==> config.mk <==
export PLATFORM = ihp-sg13g2
export DESIGN_NAME = fetch_sequencer
export DESIGN_NICKNAME = d
export VERILOG_FILES = /design/src/rtl/fetch_sequencer_pkg.sv /design/src/rtl/fetch_sequencer_instr_mem.sv /design/src/rtl/fetch_sequencer.sv
export SDC_FILE = /design/constraint.sdc
export NUM_CORES = 2
export LEC_CHECK = 0
export ABC_AREA = 1
export BUFFER_PORTS_ARGS = -buffer_cell sg13g2_buf_1
export CAP_MARGIN = 20
export CORE_ASPECT_RATIO = 1.5
export CORE_UTILIZATION = 55
export CTS_BUF_LIST = sg13g2_buf_2
export CTS_CLUSTER_DIAMETER = 30
export DETAILED_ROUTE_END_ITERATION = 12
export PLACE_DENSITY = 0.74
export RECOVER_POWER = 100
export SYNTH_ARGS = -nofsm -noshare
export SYNTH_HDL_FRONTEND = slang
export SYNTH_HIERARCHICAL = 1
export SYNTH_SLANG_ARGS = --single-unit
==> constraint.sdc <==
create_clock -name clk -period 3.82 [get_ports clk]
set_input_delay 0.191 -clock clk [delete_from_list [all_inputs] [get_ports clk]]
set_output_delay 0.191 -clock clk [all_outputs]
set_load 0.005 [all_outputs]
==> src/rtl/fetch_sequencer_pkg.sv <==
// Shared definitions for the accumulator CPU fetch/sequencing path.
// Optional feature macro: FETCH_SINGLE_STEP_EN (adds the PAUSE state).
package cpu_pkg;

    localparam int unsigned OP_W = 7;
    localparam logic [OP_W-1:0] OP_HALT = 7'h7F;

    // Bit positions inside the {Z,N,C,V} status nibble
    localparam int unsigned FLAG_Z = 3;
    localparam int unsigned FLAG_N = 2;
    localparam int unsigned FLAG_C = 1;
    localparam int unsigned FLAG_V = 0;

    // Instruction word is {opcode, literal}; default literal width is 8
    localparam int unsigned INSTR_W = OP_W + 8;

    function automatic int unsigned instr_width(input int unsigned k_w);
        return OP_W + k_w;
    endfunction

    typedef enum logic [2:0] {
        ST_IDLE,
        ST_FETCH,
        ST_EXEC,
`ifdef FETCH_SINGLE_STEP_EN
        ST_HALT,
        ST_PAUSE
`else
        ST_HALT
`endif
    } state_e;

endpackage

==> src/rtl/fetch_sequencer_instr_mem.sv <==
// Instruction memory: simple dual-port RAM, synchronous write (load side)
// and synchronous registered read (fetch side). Contents are not reset.
module instr_mem #(
    parameter int unsigned AW = 8,
    parameter int unsigned DW = 15
) (
    input  logic          clk,
    input  logic          we_i,
    input  logic [AW-1:0] waddr_i,
    input  logic [DW-1:0] wdata_i,
    input  logic          re_i,
    input  logic [AW-1:0] raddr_i,
    output logic [DW-1:0] rdata_o
);

    logic [DW-1:0] mem_q [0:(1<<AW)-1];
    logic [DW-1:0] rdata_q;

    // Write on load request; read register only updates when a fetch is issued
    always_ff @(posedge clk) begin
        if (we_i) begin
            mem_q[waddr_i] <= wdata_i;
        end
        if (re_i) begin
            rdata_q <= mem_q[raddr_i];
        end
    end

    assign rdata_o = rdata_q;

endmodule

==> src/rtl/fetch_sequencer.sv <==
// Instruction fetch and sequencing: PC, instruction memory, status register
// and the IDLE/FETCH/EXEC/HALT control FSM.
// Optional feature macro: FETCH_SINGLE_STEP_EN (step input + PAUSE state).
module fetch_sequencer
    import cpu_pkg::*;
#(
    parameter int unsigned PC_W = 8,
    parameter int unsigned K_W  = 8
) (
    input  logic              clk,
    input  logic              rst,
    input  logic              start,
`ifdef FETCH_SINGLE_STEP_EN
    input  logic              step,
`endif
    input  logic              ld_valid,
    output logic              ld_ready,
    input  logic [PC_W-1:0]   ld_addr,
    input  logic [OP_W+K_W-1:0] ld_data,
    input  logic              LP,
    input  logic [3:0]        flags_in,
    input  logic              flags_we,
    output logic [OP_W-1:0]   opcode,
    output logic [K_W-1:0]    literal,
    output logic [3:0]        status,
    output logic [PC_W-1:0]   pc,
    output logic              instr_valid,
    output logic              halted
);

    localparam int unsigned IW = OP_W + K_W;

    state_e            state_q, state_d;
    logic [PC_W-1:0]   pc_q, pc_d;
    logic [3:0]        status_q, status_d;
    logic [IW-1:0]     ir_q;
    logic              mem_we;
    logic              mem_re;
    logic [OP_W-1:0]   ir_op;
    logic [K_W-1:0]    ir_lit;

    // The RAM's registered read data is the instruction register: it only
    // reloads during FETCH, so it holds the word throughout EXEC.
    instr_mem #(
        .AW (PC_W),
        .DW (IW)
    ) u_imem (
        .clk     (clk),
        .we_i    (mem_we),
        .waddr_i (ld_addr),
        .wdata_i (ld_data),
        .re_i    (mem_re),
        .raddr_i (pc_q),
        .rdata_o (ir_q)
    );

    assign ir_op  = ir_q[IW-1:K_W];
    assign ir_lit = ir_q[K_W-1:0];

    // Next-state, PC, status and memory-strobe logic
    always_comb begin
        state_d  = state_q;
        pc_d     = pc_q;
        status_d = status_q;
        mem_we   = 1'b0;
        mem_re   = 1'b0;
        case (state_q)
            ST_IDLE, ST_HALT: begin
                mem_we = ld_valid & ~rst;
                if (start) begin
                    pc_d    = '0;
                    state_d = ST_FETCH;
                end
            end
            ST_FETCH: begin
                mem_re  = 1'b1;
                state_d = ST_EXEC;
            end
            ST_EXEC: begin
                if (ir_op == OP_HALT) begin
                    state_d = ST_HALT;
                end else begin
                    pc_d = LP ? PC_W'(ir_lit) : pc_q + 1'b1;
                    if (flags_we) begin
                        status_d = flags_in;
                    end
`ifdef FETCH_SINGLE_STEP_EN
                    state_d = ST_PAUSE;
`else
                    state_d = ST_FETCH;
`endif
                end
            end
`ifdef FETCH_SINGLE_STEP_EN
            ST_PAUSE: begin
                if (step) begin
                    state_d = ST_FETCH;
                end
            end
`endif
            default: state_d = ST_IDLE;
        endcase
    end

    // State, PC and status registers with synchronous reset
    always_ff @(posedge clk) begin
        if (rst) begin
            state_q  <= ST_IDLE;
            pc_q     <= '0;
            status_q <= '0;
        end else begin
            state_q  <= state_d;
            pc_q     <= pc_d;
            status_q <= status_d;
        end
    end

    assign instr_valid = (state_q == ST_EXEC);
    assign halted      = (state_q == ST_HALT);
    assign ld_ready    = (state_q == ST_IDLE) || (state_q == ST_HALT);
    assign opcode      = instr_valid ? ir_op  : OP_HALT;
    assign literal     = instr_valid ? ir_lit : '0;
    assign status      = status_q;
    assign pc          = pc_q;

endmodule
-- After elaboration in Yosys (flattened, before gate mapping)
Memory sizes are Yosys's and may differ from the RTL's. A register that Yosys moved wholly into a read port is not among the register bits.
Index checks and enable logic that the tools add are counted.
- word-level logic and storage cells: 33
- input bits: 33
- output and inout bits: 30
- bits in writable memories: 3840
- bits in registers: 15
- memories kept: 1
- memories (memory ; words ; bits a word ; read ports ; clocked after memory_dff ; write ports ; RTL line ; source):
    u_imem.mem_q ; 256 ; 15 ; 1 ; 1 ; 1 ; fetch_sequencer_instr_mem.sv:16 ; logic [DW-1:0] mem_q [0:(1<<AW)-1];
- reduce and logical (&&, ||, !) cells: 6
- multiplexer cells: 13
- bitwise operators: 3
- add/sub/neg operators: 1
- equal/unequal tests: 6
- operators with widths (kind ; count):
    two-way mux 8 bit ; 4
    one-hot mux 8 bit (2 select lines) ; 1
    one-hot mux 3 bit (3 select lines) ; 1
    adder 8 x 1 -> 8 bit, second input constant ; 1
    equality test 7 bit, second input constant ; 1
    two-way mux 7 bit ; 1
    equality test 3 x 2 -> 1 bit, second input constant ; 2
    AND reduction 3 bit ; 2
    two-way mux 1 bit ; 4
    inequality test 2 bit, second input constant ; 2
    equality test 3 x 1 -> 1 bit, second input constant ; 1
    zero test 3 bit ; 1
    two-way mux 3 bit ; 1
    two-way mux 2 bit ; 1
    inverter 1 bit ; 2
    nonzero test 2 bit ; 1
    OR reduction 2 bit ; 1
    AND 1 bit ; 1
    logical OR 1 bit ; 1

-- Longest topological paths before layout
- depth after elaboration: 5
- depth in mapped cells: 17
- depth with buffers taken out: 14

-- By module
The synthesis kept the hierarchy.
- modules (own cells, without submodules) (module ; cells an instance ; area an instance (µm²) ; times used ; sequential area each (µm²)):
    instr_mem ; 22339 ; 355551.6 ; 1 ; 188851.8
    fetch_sequencer ; 146 ; 1754.5 ; 1 ; 685.8

-- Worst setup path before layout
No wires, ideal clock.
- kind: input -> register
- from: input port rst
- to: memory u_imem.mem_q[179][10]
- path slack: 2.290 ns
- stages: 13
- data arrival time: 1.402 ns
- library setup time: 0.128 ns
- required time: 3.692 ns
- buffers on the path: 7
- cell sequence: buf_1 -> inv_1 -> and3_1 -> buf_2 -> nand3_1 -> buf_1 -> nor3_1 -> buf_4 -> buf_4 -> nand2_1 -> buf_4 -> buf_4 -> o21ai_1
- longest elaborated chain between the ends: 5
- ends and longest elaborated chain (element ; RTL line ; source):
    start: declaration ; fetch_sequencer.sv:11 ; input logic rst,
    inverter 1 bit ; fetch_sequencer.sv:69 ; mem_we = ld_valid & ~rst;
    AND 1 bit ; fetch_sequencer.sv:69 ;
    two-way mux 1 bit ; fetch_sequencer.sv:67 ; case (state_q)
    net mem_we ; fetch_sequencer.sv:37 ; logic mem_we;
    two-way mux 1 bit ; fetch_sequencer_instr_mem.sv:21 ; if (we_i) begin
    two-way mux 1 bit (not written as such) ; fetch_sequencer_instr_mem.sv:22 ; mem_q[waddr_i] <= wdata_i;
    end: declaration ; fetch_sequencer_instr_mem.sv:16 ;
The timed path passes the listed nets, and every way through them passes these cells.

==> run metrics <==
status=complete, but fails checks; simple-gate share of the synthesized area=between 20 and 25%; #FFs+latches synth=~3900; Finished Layout Cells=28900; CP endpoint kind=register; # placed instances=around 27000; maximum number of pins on one net before global-route repair=17; Skew-Pair Late Insertion Delay=~1.1 ns; Most Frequent Cell on Critical Path=nand3_1; Setup TNS=0 ns; post-DP HPWL=658000 um; CTS buffer count=between 900 and 1000; CP max FO=8; Area after DPL=around 380000 um2; root buffer cell=buf_2; vias in the first global route=162000; RD Place Congestion=0.530; worst vdd ir=12000 uV; CTS tree=built; final number of setup-violating endpoints=0; total grt overflow=0; Die W=a little under 700 um; DRT Pass-1 Iters=5; Area Overhead vs Synth=9.24%; All-Layer GR Usage=14.7%; LEAKAGE=between 15000 and 20000 nW; post-CTS setup buffer count=0; syn_area_per_cell=~16 um2; hold slack=between 0.2 and 0.25 ns; vias after detailed routing=approximately 170k; Power Total=approximately 77 mW; drt via density=just over 6; register area share after synthesis=about 53%; mapped cell area=~360000 um2; Top delay family on crit path=simple AND/OR/NAND/NOR gates; post-synthesis compound-gate area fraction=about an eighth; Die Y-Extent=roughly 1000 um; CP arrival=~4.6 ns; FP Rows=260; clk sink count=3869; first-pass GRT wire length=~1200000 um; Worst Hold Class=in2reg; maximum buffer depth of the clock tree=4; Tightest Pin Transition=0.970 ns; synth top area cells=dfrbpq_1 53%, nand2_1 13%, o21ai_1 11%; post-synth cell types=30; maxcap violations=0; CP Class=reg2reg; WL/cell=29.3 um; pins over their fanout limit=12; Clk pin slew, worst setup/hold paths=0.07 ns; Worst slew margin=about three fifths; synth warn=4; crit-path cells=inv_1, buf_1, buf_2, buf_2, buf_1, o21ai_1, o21ai_1, nand2_1, nand3_1, nand2_1, nand3_1, nand3_1, nand3_1, nand3_1, nand2_1; max incr delay on CP=0.57 ns; DRT antenna net count=0; pre-CTS WS=0.133 ns; # DRC=0; Power per Cell Area=a little under 200 nW/um2; mux contribution to synthesized area=0%; fin. max-slew vios=0; highest clock rate=~270 MHz; Fin Clk Skew=0.0918 ns; Crit-path slowest cell=inv_1; CP Launch Type=register; full die area=708000 um2; fin crit period=between 3 and 4 ns; Starting Density=55.3%; unrepaired setup endpoints after global routing=no; I/O pins=63; synthesized instance count=~22000; critical path data required time=~4.8 ns; fraction of synthesized cell area in xor and xnor cells=less than 1%; Hold Violations, Final=0; Post-Layout Inst Area=approximately 400000 um2; Setup WS post-layout=0.174 ns; Final Util=between 60% and 70%; Crit path buffers/inverters=5; port buffer count=62; failing checks=max-fanout violations; fraction of layout cells with a size suffix above 1=5.54%; Nets=roughly 28000; H-tree levels=7; core area=about 650000 um2; largest area contributor in the netlist=dfrbpq_1; # Taps=0; Synth top area share=a little over half; initial antenna violation count=29; DR iter-0 viols=14400; Routed WL=roughly 840000 um; Tcrit/Tclk final=95.4%; combinational family with the most area after synthesis=simple AND/OR/NAND/NOR gates
[area by class of cell]
| class | count | area (um2) |
|---|---|---|
| diodes | 7 | 38.1 |
| inverters | 745 | 4080 |
| flip-flops and latches | 3869 | 190000 |
| repair buffers | 3377 | 26000 |
| fillers | 35000 | 256000 |
| clock inverters | 589 | 5100 |
| clock buffers | 953 | 8650 |
| tie cells | 3869 | 28100 |
| multi-input cells | 15400 | 129000 |
[cells in the mapped netlist, drive strengths merged]
master  count
a21o        3
nor2b       6
nor3       63
nor2      309
buf      2420
o21ai    4458
nand2    6228
inv       745
tiehi       2
xor2        1
nor4        3
and3        1
dfrbpq   3869
nand3b    131
nand2b    850
a21oi     680
nand4       1
nand3    2714
a22oi       1
[worst register-to-register path: stages (launching register included)]
cell and delay [ns]:
dfrbpq_1 0.56, inv_1 0.57, buf_1 0.25, buf_2 0.18, buf_2 0.14, buf_1 0.13
o21ai_1 0.08, o21ai_1 0.08, nand2_1 0.04, nand3_1 0.35, nand2_1 0.16, nand3_1 0.22
nand3_1 0.28, nand3_1 0.35, nand3_1 0.10, nand2_1 0.05
[what timing repair did]
item,CTS,global route
hold buffers,69,10
resized for setup,0,1
endpoints found under the hold margin,1619,39
endpoints found under the setup margin,0,1
[where the power goes]
part           total [mW]  switching [mW]  internal, mW
Clock                17.3            11.3          5.99
Sequential           55.7           0.335          55.4
Combinational        3.96            2.89          1.07
Total                76.9            14.5          62.4
[kinds of logic after synthesis]
group / Yosys count
AOI/OAI and AO/OA: 5142
xor gates and xnor gates: 1
buffers and inverters: 3165
DFF: 3869
other: 2
and+or+nand+nor: 10300
[path summary, 6_finish.rpt]
kind	start	to	slack (ns)	cells after the start
max reg2reg	pc[0]	u_imem/rdata_o[0]	0.17	15
max	pc[0]	u_imem/rdata_o[0]	0.17	15
min	ld_addr[6]	u_imem/mem_q[131][9]	0.20	6
min reg2reg	u_imem/mem_q[135][0]	u_imem/mem_q[135][0]	0.29	2
[registers in the layout, indices dropped and copies added (netlist names)]
| signal | flops |
|---|---|
| state_q | 2 |
| status | 4 |
| u_imem/rdata_o | 15 |
| u_imem/mem_q | 3840 |
| pc | 8 |
[layout by cell type (no fill, tap or decap)]
cell type	instances
nand4_1	1
buf_16	1
nand2_2	1
nand2_1	6227
dfrbpq_2	1
inv_1	894
nand3_1	2714
o21ai_1	4458
dlygate4sd3_1	79
nor2b_1	6
nand2b_1	850
inv_4	271
dfrbpq_1	3868
a21oi_1	680
nand3b_1	131
nor4_1	3
inv_2	156
xor2_1	1
buf_4	26
inv_8	13
tiehi	3869
buf_1	3096
a22oi_1	1
and3_1	1
a21o_1	3
nor2_1	309
buf_8	18
antennanp	7
nor3_1	63
buf_2	1110
[metal layers]
layer   global-route usage (%)  wire length [um]  part of all wire [%]
Metal5                       0              1860                  0.22
Metal4                    1.62             81700                   9.7
Metal3                    21.3            341000                    40
Metal2                    37.4            420000                    50
Power figures use the tool's default switching activity.
